## src/rtl/axi_lite_reg_bridge_if.sv

```systemverilog
// AXI-Lite bus bundle between an SoC fabric master and the register bridge.
interface axi_lite_reg_bridge_if #(
    parameter int AW = 32,
    parameter int DW = 32
);
    logic [AW-1:0]   AWADDR;
    logic            AWVALID;
    logic            AWREADY;
    logic [DW-1:0]   WDATA;
    logic [DW/8-1:0] WSTRB;
    logic            WVALID;
    logic            WREADY;
    logic [1:0]      BRESP;
    logic            BVALID;
    logic            BREADY;
    logic [AW-1:0]   ARADDR;
    logic            ARVALID;
    logic            ARREADY;
    logic [DW-1:0]   RDATA;
    logic [1:0]      RRESP;
    logic            RVALID;
    logic            RREADY;

    modport master (
        output AWADDR, AWVALID, WDATA, WSTRB, WVALID, BREADY, ARADDR, ARVALID, RREADY,
        input  AWREADY, WREADY, BRESP, BVALID, ARREADY, RDATA, RRESP, RVALID
    );

    modport slave (
        input  AWADDR, AWVALID, WDATA, WSTRB, WVALID, BREADY, ARADDR, ARVALID, RREADY,
        output AWREADY, WREADY, BRESP, BVALID, ARREADY, RDATA, RRESP, RVALID
    );
endinterface

```

## src/rtl/axi_lite_reg_bridge.sv

```systemverilog
// AXI-Lite slave that turns each transaction into a single req/ack register
// access. One capture buffer each for AW, W and AR; reads and writes are
// serialised through one FSM with a toggling priority bit; unaligned
// addresses and missing acks become SLVERR.
module axi_lite_reg_bridge #(
    parameter int AW      = 32,
    parameter int DW      = 32,
    parameter int TIMEOUT = 16
) (
    input  logic            ACLK,
    input  logic            ARESETn,
    axi_lite_reg_bridge_if.slave s_axi,
    output logic            reg_req,
    output logic            reg_we,
    output logic [AW-1:0]   reg_addr,
    output logic [DW-1:0]   reg_wdata,
    output logic [DW/8-1:0] reg_wstrb,
    input  logic [DW-1:0]   reg_rdata,
    input  logic            reg_ack,
    input  logic            reg_err
);
    localparam logic [1:0] RESP_OKAY   = 2'b00;
    localparam logic [1:0] RESP_SLVERR = 2'b10;
    localparam logic [7:0] TMO_LAST    = 8'(TIMEOUT - 1);

    typedef enum logic [2:0] {
        S_IDLE, S_WR_ACC, S_RD_ACC, S_WR_RESP, S_RD_RESP
    } state_t;

    state_t          r_state, w_state_nx;
    logic            r_live;
    logic            r_aw_held, r_w_held, r_ar_held;
    logic [AW-1:0]   r_aw_addr, r_ar_addr;
    logic [DW-1:0]   r_wdata;
    logic [DW/8-1:0] r_wstrb;
    logic            r_prio_rd;
    logic [7:0]      r_cnt;
    logic [1:0]      r_resp;
    logic [DW-1:0]   r_rdata;

    logic w_aw_hs, w_w_hs, w_ar_hs, w_b_hs, w_r_hs;
    logic w_wr_elig, w_rd_elig, w_grant_rd, w_grant_wr;
    logic w_wr_aligned, w_rd_aligned, w_in_acc, w_tmo;
    logic w_bvalid, w_rvalid;
    logic [1:0] w_bresp, w_rresp;

    // READYs stay low while reset is held and for the first edge after it,
    // so every output is 0 in reset.
    assign s_axi.AWREADY = r_live && !r_aw_held;
    assign s_axi.WREADY  = r_live && !r_w_held;
    assign s_axi.ARREADY = r_live && !r_ar_held;
    assign s_axi.BVALID  = w_bvalid;
    assign s_axi.BRESP   = w_bresp;
    assign s_axi.RVALID  = w_rvalid;
    assign s_axi.RRESP   = w_rresp;
    assign s_axi.RDATA   = r_rdata;

    assign w_aw_hs = s_axi.AWVALID && s_axi.AWREADY;
    assign w_w_hs  = s_axi.WVALID  && s_axi.WREADY;
    assign w_ar_hs = s_axi.ARVALID && s_axi.ARREADY;
    assign w_b_hs  = (r_state == S_WR_RESP) && s_axi.BREADY;
    assign w_r_hs  = (r_state == S_RD_RESP) && s_axi.RREADY;

    assign w_wr_elig    = r_aw_held && r_w_held;
    assign w_rd_elig    = r_ar_held;
    assign w_grant_rd   = (r_state == S_IDLE) && w_rd_elig && (!w_wr_elig || r_prio_rd);
    assign w_grant_wr   = (r_state == S_IDLE) && w_wr_elig && !w_grant_rd;
    assign w_wr_aligned = (r_aw_addr[1:0] == 2'b00);
    assign w_rd_aligned = (r_ar_addr[1:0] == 2'b00);

    assign w_in_acc = (r_state == S_WR_ACC) || (r_state == S_RD_ACC);
    assign w_tmo    = w_in_acc && !reg_ack && (r_cnt == TMO_LAST);

    // Marks the bridge live one edge after reset release.
    always_ff @(posedge ACLK or negedge ARESETn) begin
        if (!ARESETn) r_live <= 1'b0;
        else          r_live <= 1'b1;
    end

    // Capture buffers: filled on the channel handshake, freed on the response handshake.
    always_ff @(posedge ACLK or negedge ARESETn) begin
        if (!ARESETn) begin
            r_aw_held <= 1'b0;
            r_w_held  <= 1'b0;
            r_ar_held <= 1'b0;
            r_aw_addr <= '0;
            r_ar_addr <= '0;
            r_wdata   <= '0;
            r_wstrb   <= '0;
        end else begin
            if (w_aw_hs) begin
                r_aw_held <= 1'b1;
                r_aw_addr <= s_axi.AWADDR;
            end else if (w_b_hs) begin
                r_aw_held <= 1'b0;
            end
            if (w_w_hs) begin
                r_w_held <= 1'b1;
                r_wdata  <= s_axi.WDATA;
                r_wstrb  <= s_axi.WSTRB;
            end else if (w_b_hs) begin
                r_w_held <= 1'b0;
            end
            if (w_ar_hs) begin
                r_ar_held <= 1'b1;
                r_ar_addr <= s_axi.ARADDR;
            end else if (w_r_hs) begin
                r_ar_held <= 1'b0;
            end
        end
    end

    // FSM state register.
    always_ff @(posedge ACLK or negedge ARESETn) begin
        if (!ARESETn) r_state <= S_IDLE;
        else          r_state <= w_state_nx;
    end

    // FSM next state: arbitrate, issue or short-circuit unaligned, wait ack/timeout, wait response.
    always_comb begin
        w_state_nx = r_state;
        case (r_state)
            S_IDLE: begin
                if (w_grant_rd)      w_state_nx = w_rd_aligned ? S_RD_ACC : S_RD_RESP;
                else if (w_grant_wr) w_state_nx = w_wr_aligned ? S_WR_ACC : S_WR_RESP;
            end
            S_WR_ACC:  if (reg_ack || w_tmo) w_state_nx = S_WR_RESP;
            S_RD_ACC:  if (reg_ack || w_tmo) w_state_nx = S_RD_RESP;
            S_WR_RESP: if (s_axi.BREADY) w_state_nx = S_IDLE;
            S_RD_RESP: if (s_axi.RREADY) w_state_nx = S_IDLE;
            default:   w_state_nx = S_IDLE;
        endcase
    end

    // Priority bit, timeout counter and the response/read-data holding registers.
    always_ff @(posedge ACLK or negedge ARESETn) begin
        if (!ARESETn) begin
            r_prio_rd <= 1'b1;
            r_cnt     <= '0;
            r_resp    <= RESP_OKAY;
            r_rdata   <= '0;
        end else begin
            case (r_state)
                S_IDLE: begin
                    r_cnt <= '0;
                    if (w_rd_elig && w_wr_elig) r_prio_rd <= !r_prio_rd;
                    if (w_grant_rd) begin
                        r_resp <= w_rd_aligned ? RESP_OKAY : RESP_SLVERR;
                        if (!w_rd_aligned) r_rdata <= '0;
                    end else if (w_grant_wr) begin
                        r_resp <= w_wr_aligned ? RESP_OKAY : RESP_SLVERR;
                    end
                end
                S_WR_ACC, S_RD_ACC: begin
                    if (reg_ack) begin
                        r_resp <= reg_err ? RESP_SLVERR : RESP_OKAY;
                        if (r_state == S_RD_ACC) r_rdata <= reg_err ? '0 : reg_rdata;
                    end else if (w_tmo) begin
                        r_resp <= RESP_SLVERR;
                        if (r_state == S_RD_ACC) r_rdata <= '0;
                    end else begin
                        r_cnt <= r_cnt + 8'd1;
                    end
                end
                default: ;
            endcase
        end
    end

    // Outputs decoded from state; register fields come straight from the
    // capture buffers, which cannot change while the access is in flight.
    always_comb begin
        reg_req   = 1'b0;
        reg_we    = 1'b0;
        reg_addr  = '0;
        reg_wdata = '0;
        reg_wstrb = '0;
        w_bvalid  = 1'b0;
        w_bresp   = 2'b00;
        w_rvalid  = 1'b0;
        w_rresp   = 2'b00;
        case (r_state)
            S_WR_ACC: begin
                reg_req   = 1'b1;
                reg_we    = 1'b1;
                reg_addr  = r_aw_addr;
                reg_wdata = r_wdata;
                reg_wstrb = r_wstrb;
            end
            S_RD_ACC: begin
                reg_req  = 1'b1;
                reg_addr = r_ar_addr;
            end
            S_WR_RESP: begin
                w_bvalid = 1'b1;
                w_bresp  = r_resp;
            end
            S_RD_RESP: begin
                w_rvalid = 1'b1;
                w_rresp  = r_resp;
            end
            default: ;
        endcase
    end
endmodule

```

## src/flat_wrapper.sv

```systemverilog
// flat-port wrapper written by rule: the top's interface ports become plain ports
module axi_lite_reg_bridge_flat 
#(
    parameter int AW      = 32,
    parameter int DW      = 32,
    parameter int TIMEOUT = 16
)
  (ACLK, ARESETn, reg_req, reg_we, reg_addr, reg_wdata, reg_wstrb, reg_rdata, reg_ack, reg_err, s_axi_AWADDR, s_axi_AWVALID, s_axi_WDATA, s_axi_WSTRB, s_axi_WVALID, s_axi_BREADY, s_axi_ARADDR, s_axi_ARVALID, s_axi_RREADY, s_axi_AWREADY, s_axi_WREADY, s_axi_BRESP, s_axi_BVALID, s_axi_ARREADY, s_axi_RDATA, s_axi_RRESP, s_axi_RVALID);
  axi_lite_reg_bridge_if #(.AW(AW), .DW(DW)) s_axi_i ();
  input  logic ACLK;
  input  logic ARESETn;
  output logic reg_req;
  output logic reg_we;
  output logic [AW-1:0] reg_addr;
  output logic [DW-1:0] reg_wdata;
  output logic [DW/8-1:0] reg_wstrb;
  input  logic [DW-1:0] reg_rdata;
  input  logic reg_ack;
  input  logic reg_err;
  input wire logic [$bits(s_axi_i.AWADDR)-1:0] s_axi_AWADDR;
  input wire logic [$bits(s_axi_i.AWVALID)-1:0] s_axi_AWVALID;
  input wire logic [$bits(s_axi_i.WDATA)-1:0] s_axi_WDATA;
  input wire logic [$bits(s_axi_i.WSTRB)-1:0] s_axi_WSTRB;
  input wire logic [$bits(s_axi_i.WVALID)-1:0] s_axi_WVALID;
  input wire logic [$bits(s_axi_i.BREADY)-1:0] s_axi_BREADY;
  input wire logic [$bits(s_axi_i.ARADDR)-1:0] s_axi_ARADDR;
  input wire logic [$bits(s_axi_i.ARVALID)-1:0] s_axi_ARVALID;
  input wire logic [$bits(s_axi_i.RREADY)-1:0] s_axi_RREADY;
  output wire logic [$bits(s_axi_i.AWREADY)-1:0] s_axi_AWREADY;
  output wire logic [$bits(s_axi_i.WREADY)-1:0] s_axi_WREADY;
  output wire logic [$bits(s_axi_i.BRESP)-1:0] s_axi_BRESP;
  output wire logic [$bits(s_axi_i.BVALID)-1:0] s_axi_BVALID;
  output wire logic [$bits(s_axi_i.ARREADY)-1:0] s_axi_ARREADY;
  output wire logic [$bits(s_axi_i.RDATA)-1:0] s_axi_RDATA;
  output wire logic [$bits(s_axi_i.RRESP)-1:0] s_axi_RRESP;
  output wire logic [$bits(s_axi_i.RVALID)-1:0] s_axi_RVALID;
  assign s_axi_i.AWADDR = s_axi_AWADDR;
  assign s_axi_i.AWVALID = s_axi_AWVALID;
  assign s_axi_i.WDATA = s_axi_WDATA;
  assign s_axi_i.WSTRB = s_axi_WSTRB;
  assign s_axi_i.WVALID = s_axi_WVALID;
  assign s_axi_i.BREADY = s_axi_BREADY;
  assign s_axi_i.ARADDR = s_axi_ARADDR;
  assign s_axi_i.ARVALID = s_axi_ARVALID;
  assign s_axi_i.RREADY = s_axi_RREADY;
  assign s_axi_AWREADY = s_axi_i.AWREADY;
  assign s_axi_WREADY = s_axi_i.WREADY;
  assign s_axi_BRESP = s_axi_i.BRESP;
  assign s_axi_BVALID = s_axi_i.BVALID;
  assign s_axi_ARREADY = s_axi_i.ARREADY;
  assign s_axi_RDATA = s_axi_i.RDATA;
  assign s_axi_RRESP = s_axi_i.RRESP;
  assign s_axi_RVALID = s_axi_i.RVALID;
  axi_lite_reg_bridge #(.AW(AW), .DW(DW), .TIMEOUT(TIMEOUT)) u_core (.ACLK(ACLK), .ARESETn(ARESETn), .s_axi(s_axi_i), .reg_req(reg_req), .reg_we(reg_we), .reg_addr(reg_addr), .reg_wdata(reg_wdata), .reg_wstrb(reg_wstrb), .reg_rdata(reg_rdata), .reg_ack(reg_ack), .reg_err(reg_err));
endmodule
```

## config.mk

```make
export PLATFORM = asap7
export DESIGN_NAME = axi_lite_reg_bridge_flat
export DESIGN_NICKNAME = d
export VERILOG_FILES = /design/src/rtl/axi_lite_reg_bridge_if.sv /design/src/rtl/axi_lite_reg_bridge.sv /design/src/flat_wrapper.sv
export SDC_FILE = /design/constraint.sdc
export NUM_CORES = 1
export LEC_CHECK = 0
export BUFFER_PORTS_ARGS = -buffer_cell BUFx2_ASAP7_75t_R
export CORE_ASPECT_RATIO = 1.4
export CORE_MARGIN = 2
export CORE_UTILIZATION = 45
export CORNER = TC
export CTS_CLUSTER_DIAMETER = 5
export CTS_CLUSTER_SIZE = 14
export DETAILED_ROUTE_END_ITERATION = 8
export PLACE_DENSITY = 0.83
export SLEW_MARGIN = 20
export SYNTH_ARGS = -nofsm -noshare
export SYNTH_HDL_FRONTEND = slang
export SYNTH_SLANG_ARGS = --single-unit
```

## constraint.sdc

```tcl
# times in ps, capacitances in fF
create_clock -name ACLK -period 550 [get_ports ACLK]
set_input_delay 0 -clock ACLK [delete_from_list [all_inputs] [get_ports ACLK]]
set_output_delay 0 -clock ACLK [all_outputs]
set_load 2 [all_outputs]
```

* After elaboration in Yosys (flattened, before gate mapping) *
Index checks and enable logic that the tools add are counted.

storage, ports and cells
  bits in registers = 150
  bits of input ports = 141

cells by class
  add/subtract/negate cells = 1
  eq/ne operators = 16
  mux-type cells = 42
  reduce and logical (&&, ||, !) cells = 39

operators by type and width
  operator             count
  $mux 32              8
  $pmux 32 s2          2
  $mux 3               7
  $mux 2               10
  $logic_and 1x1->1    16
  $mux 8               2
  $pmux 8 s2           1
  $pmux 3 s5           1
  $ne 2x2->1 const B   6
  $reduce_and 5->1     2
  $mux 1               9
  $add 8x1->8 const B  1
  $eq 8x4->1 const B   1
  $reduce_bool 2->1    4
  $logic_not 1->1      7
  $eq 3x2->1 const B   2
  $ne 2x1->1 const B   3
  $ne 3x1->1 const B   2
  $reduce_and 3->1     2
  $logic_not 2->1      2
  $mux 4               1
  $pmux 2 s2           1
  $eq 3x1->1 const B   1
  $eq 3x3->1 const B   1
  other kinds (4)      6

* Depth between registers and ports, before layout *
  depth in word-level cells = 9
  gate-level depth with buffers = 8
  gate-level depth less buffers = 6

* Worst setup path after synthesis *
Ideal clock, no wire load.

  path type = flip-flop to flip-flop
  start = register u_core.r_state[0]
  end = register u_core.r_cnt[3]
  arrival = 241.1 ps
  path slack = 280.8 ps
  cell stages (with the launch flop) = 8
  period minus slack after synthesis = 269.2 ps
  cell sequence = DFFASRHQNx1 BUFx6f XOR2x1 NAND3x1 OA21x2 BUFx6f OR5x1 NAND3x1

on the way
  cells in the longest elaborated chain, start to end = 6
  elaborated cells between the ends (all ways) = 12

ends and longest elaborated chain
  what                                             line                                                   text
  from (decl)                                      axi_lite_reg_bridge.sv:30                              state_t r_state, w_state_nx;
  from (signal assigned)                           axi_lite_reg_bridge.sv:116                             else r_state <= w_state_nx;
  $eq 3x1->1 / $eq 3x2->1 (equally long branches)  axi_lite_reg_bridge.sv:71, axi_lite_reg_bridge.sv:143
  $logic_or 1x1->1                                 axi_lite_reg_bridge.sv:71                              assign w_in_acc = (r_state == S_WR_ACC) || (r_state == S_RD_ACC);
  $logic_and 1x1->1 (2 in a row)                   axi_lite_reg_bridge.sv:72                              assign w_tmo = w_in_acc && !reg_ack && (r_cnt == TMO_LAST);
  $ne 2x2->1 (no source line)                      n/a
  $reduce_and 3->1 (no source line)                n/a
  to (signal assigned)                             axi_lite_reg_bridge.sv:162                             r_cnt <= r_cnt + 8'd1;
  to (decl)                                        axi_lite_reg_bridge.sv:37                              logic [7:0] r_cnt;

Several ways; a longest one is shown, not always the timed one.
A chain may end at the register's enable or synchronous reset.

* Final worst setup path *
  start = register u_core.r_state[0]
  end = register u_core.r_rdata[16] (netlist: u_core.s_axi.RDATA[16])

on the way
  cells in the longest elaborated chain, start to end = 6
  elaborated cells between the ends (all ways) = 16

ends and longest elaborated chain
  what                                             line                                                                               text
  $eq 3x1->1 / $eq 3x2->1 (equally long branches)  axi_lite_reg_bridge.sv:71, axi_lite_reg_bridge.sv:143, axi_lite_reg_bridge.sv:157
  $logic_or 1x1->1                                 axi_lite_reg_bridge.sv:71
  $logic_and 1x1->1 (2 in a row)                   axi_lite_reg_bridge.sv:72
  $ne 3x1->1 (no source line)                      n/a
  $reduce_and 5->1 (no source line)                n/a
  to (signal assigned)                             axi_lite_reg_bridge.sv:157                                                         if (r_state == S_RD_ACC) r_rdata <= reg_err ? '0 : reg_rdata;
  to (decl)                                        axi_lite_reg_bridge.sv:39                                                          logic [DW-1:0] r_rdata;

Several ways; a longest one is shown, not always the timed one.

==> impl_metrics.json <==
{
  "syn_area_per_cell_um2": 0.155,
  "port_buffers": 249,
  "ios": 252,
  "first_pass_iters": 4,
  "pwr-share-seq": 0.338,
  "setup_viol": 0,
  "vias_per_cell": 6.42,
  "antenna_cells": 0,
  "clk_pin_slew_ps": 16,
  "grt_pass1_wl_mm": 4.65,
  "power_density_nw_per_um2": 11100,
  "status": "complete, but fails checks",
  "routedWlPerCell_um": 2.18,
  "crit_fanout": 33,
  "dr_total_vias": 11062,
  "post-route-min-period_ps": 465,
  "final_common_cell": "BUFx2",
  "worst-setup-path-type": "reg2reg",
  "design.core.area_um2": 228,
  "cp.arrival_ps": 530,
  "clk_latency_ps": 86,
  "synth_cell_types": 35,
  "first_global_vias": 8588,
  "cp-end-kind": "register",
  "worstMarginPinSlew_ps": 263,
  "drc_errors": 0,
  "cts-htree-levels": 4,
  "min_from": "s_axi_WDATA[15]",
  "seq_area_um2": 56.5,
  "path_delay_family": "simple AND/OR/NAND/NOR gates",
  "cts.sink_count": 149,
  "cts_setup_buffers": 0,
  "drtIter0Drc": 186,
  "synthesis.area_um2": 105,
  "drv_slew": 0,
  "overflow": 0,
  "clockBufferDepth": 2,
  "die_w_um": 16.9,
  "crit_path_start": "u_core.r_state[0]$_DFFE_PN0P_",
  "slew_headroom": 0.178,
  "power.internal_mw": 1.17,
  "die_h_um": 22.1,
  "wirelength_mm": 3.76,
  "final_hold_viol_count": 42,
  "yosys_warnings": 1,
  "nFillCells": 897,
  "multi_input_area_um2": 41.5,
  "area_growth_pct": 65.7,
  "yosysSeqAreaShare": 0.539,
  "place.gp.congestion": 0.586,
  "postSynthCellCount": 677,
  "min_path_type": "in2reg",
  "violations": "hold timing",
  "ir_drop_mv": 3.94,
  "min_period_over_period": 0.845,
  "drive_gt1_frac": 0.552,
  "cts-buffers-inserted": 17,
  "rows": 66,
  "mostFrequentLayoutCells": "BUFx2 (777), TIEHIx1 (150), DFFASRHQNx1 (149)",
  "hpwl_mm": 1.99,
  "final_nets": 1720,
  "tns_ps": 0,
  "postCtsHoldBufs": 240,
  "crit_path_start_kind": "register",
  "p_switching_mw": 0.763,
  "swShare": 0.395,
  "initial_core_util": 0.459,
  "p_leak_nw": 132,
  "yosys_register_bits": 149,
  "crit_chain": "XOR2x1, NAND3x1, OA21x2, NAND2x1, AO21x2, BUFx2",
  "pwr-share-comb": 0.510,
  "max_stage_delay_ps": 137,
  "fmax_ghz": 2.15,
  "r2r_start": "u_core.r_state[0]$_DFFE_PN0P_",
  "ant_nets": 0,
  "dieArea_um2": 373,
  "cp_num_buf_inv": 1,
  "cts_tree": "built",
  "maxCapViolCount": 0,
  "grt_use_total": 0.0984,
  "clock_power_share": 0.151,
  "rsz0062_at_grt": "no",
  "grt_max_degree": 83,
  "cts-root-buf": "BUFx4",
  "crit_required_ps": 616,
  "fin_worst_skew_ps": 6.36,
  "cts_resized": 0,
  "critPathSlowestCell": "NAND2x1",
  "holdWs_ps": -12.1
}
[worst reg2reg max path: stages, from the launching register on]
cell         delay, ps
DFFASRHQNx1         94
XOR2x1              48
NAND3x1             18
OA21x2              67
NAND2x1            141
AO21x2              59
BUFx2               19
[registers in the layout, summed over array words and instances, names as in the netlist]
| signal | flops |
|---|---|
| u_core.r_ar_addr | 32 |
| u_core.r_aw_held | 1 |
| u_core.r_aw_addr | 32 |
| u_core.r_wstrb | 4 |
| u_core.s_axi.RDATA | 32 |
| u_core.r_w_held | 1 |
| u_core.r_wdata | 32 |
| u_core.r_ar_held | 1 |
| u_core.r_cnt | 8 |
| u_core.r_resp | 1 |
| u_core.r_state | 3 |
| u_core.r_live | 1 |
| u_core.r_prio_rd | 1 |
[synthesized netlist by cell type, drive strengths merged]
| master | number | area [um^2] |
|---|---|---|
| DFFASRHQN | 149 | 56.5 |
| INV | 47 | 2.11 |
| OAI21 | 7 | 0.816 |
| NAND2 | 16 | 1.46 |
| OAI22 | 32 | 4.67 |
| AO221 | 1 | 0.160 |
| OR4 | 3 | 0.321 |
| NAND3 | 3 | 0.481 |
| NOR3 | 1 | 0.160 |
| TIEHI | 1 | 0.0437 |
| AND3 | 11 | 1.08 |
| XNOR2 | 1 | 0.160 |
| AOI21 | 2 | 0.233 |
| AO31 | 1 | 0.233 |
| AND2 | 8 | 0.700 |
| TIELO | 1 | 0.0437 |
| NOR2 | 139 | 12.2 |
| OR3 | 9 | 0.787 |
| AND4 | 36 | 3.72 |
| OR2 | 2 | 0.175 |
| AO21 | 141 | 12.8 |
| OR5 | 1 | 0.117 |
| OA211 | 2 | 0.233 |
| BUF | 53 | 4.55 |
| OA21 | 9 | 0.919 |
| XOR2 | 1 | 0.175 |
[per-stage QoR]
step           worst slack [ps]  power, mW  std cells  cell area [um^2]   util
2_1_floorplan               281       1.24        827               111      -
4_1_cts                     118       1.80       1436               152  0.669
5_1_grt                    74.0       1.99       1724               174  0.761
3_3_place_gp                123       1.39       1164               130  0.569
6_report                   85.3       1.93       1724               174  0.761
3_5_place_dp                118       1.40       1164               130  0.569
[power by group through the flow]
stage / logic [mW] / registers (mW) / clock network (mW)
final: 0.986 / 0.653 / 0.292
after global routing: 1.02 / 0.660 / 0.302
after CTS: 0.868 / 0.644 / 0.292
after detailed placement: 0.752 / 0.650 / 0
after global placement: 0.747 / 0.646 / 0
after floorplan: 0.610 / 0.628 / 0
[area by class of cell]
cell class / count / area share
tie cells: 152 / 0.0383
multi-input cells: 426 / 0.239
inverters: 47 / 0.0122
clock buffers: 22 / 0.0236
well taps: 132 / 0.0222
repair buffers: 786 / 0.333
flip-flops and latches: 149 / 0.325
clock inverters: 10 / 0.00605
[routing by layer]
layer / track usage / up-vias / wire length [um] / share of wire
M7: 0 / - / 0 / 0
M6: 0 / 0 / 0 / 0
M5: 0.0364 / 0 / 190 / 0.050
M4: 0.0536 / 172 / 559 / 0.15
M3: 0.200 / 1135 / 1950 / 0.52
M2: 0.193 / 5827 / 1060 / 0.28
M1: - / 3928 / - / -
[kinds of logic (layout without fill, tap and decap cells)]
family | after synthesis | after routing | share of synthesized area
AND/OR/NAND/NOR | 229 | 229 | 0.202
AO/OA/AOI/OAI | 195 | 195 | 0.191
flip-flops | 149 | 149 | 0.539
buffers and inverters | 100 | 865 | 0.0636
other | 2 | 152 | 0.000835
XOR/XNOR | 2 | 2 | 0.00320
[worst paths after layout]
| path | to | slack, ps | depth (start not counted) |
|---|---|---|---|
| max | u_core.s_axi.RDATA[16]$_DFFE_PN0P_ | 85 | 6 |
| min | u_core.r_wdata[15]$_DFFE_PN0P_ | -12 | 5 |
| max reg2reg | u_core.s_axi.RDATA[16]$_DFFE_PN0P_ | 85 | 6 |
| min reg2reg | u_core.r_cnt[6]$_DFFE_PN0P_ | 64 | 1 |
| max in group asynchronous | u_core.r_aw_addr[26]$_DFFE_PN0P_ | 430 | 8 |
| min in group asynchronous | u_core.r_prio_rd$_DFFE_PN1P_ | 11 | 7 |
Note: power is estimated with default switching activity, not from simulation.
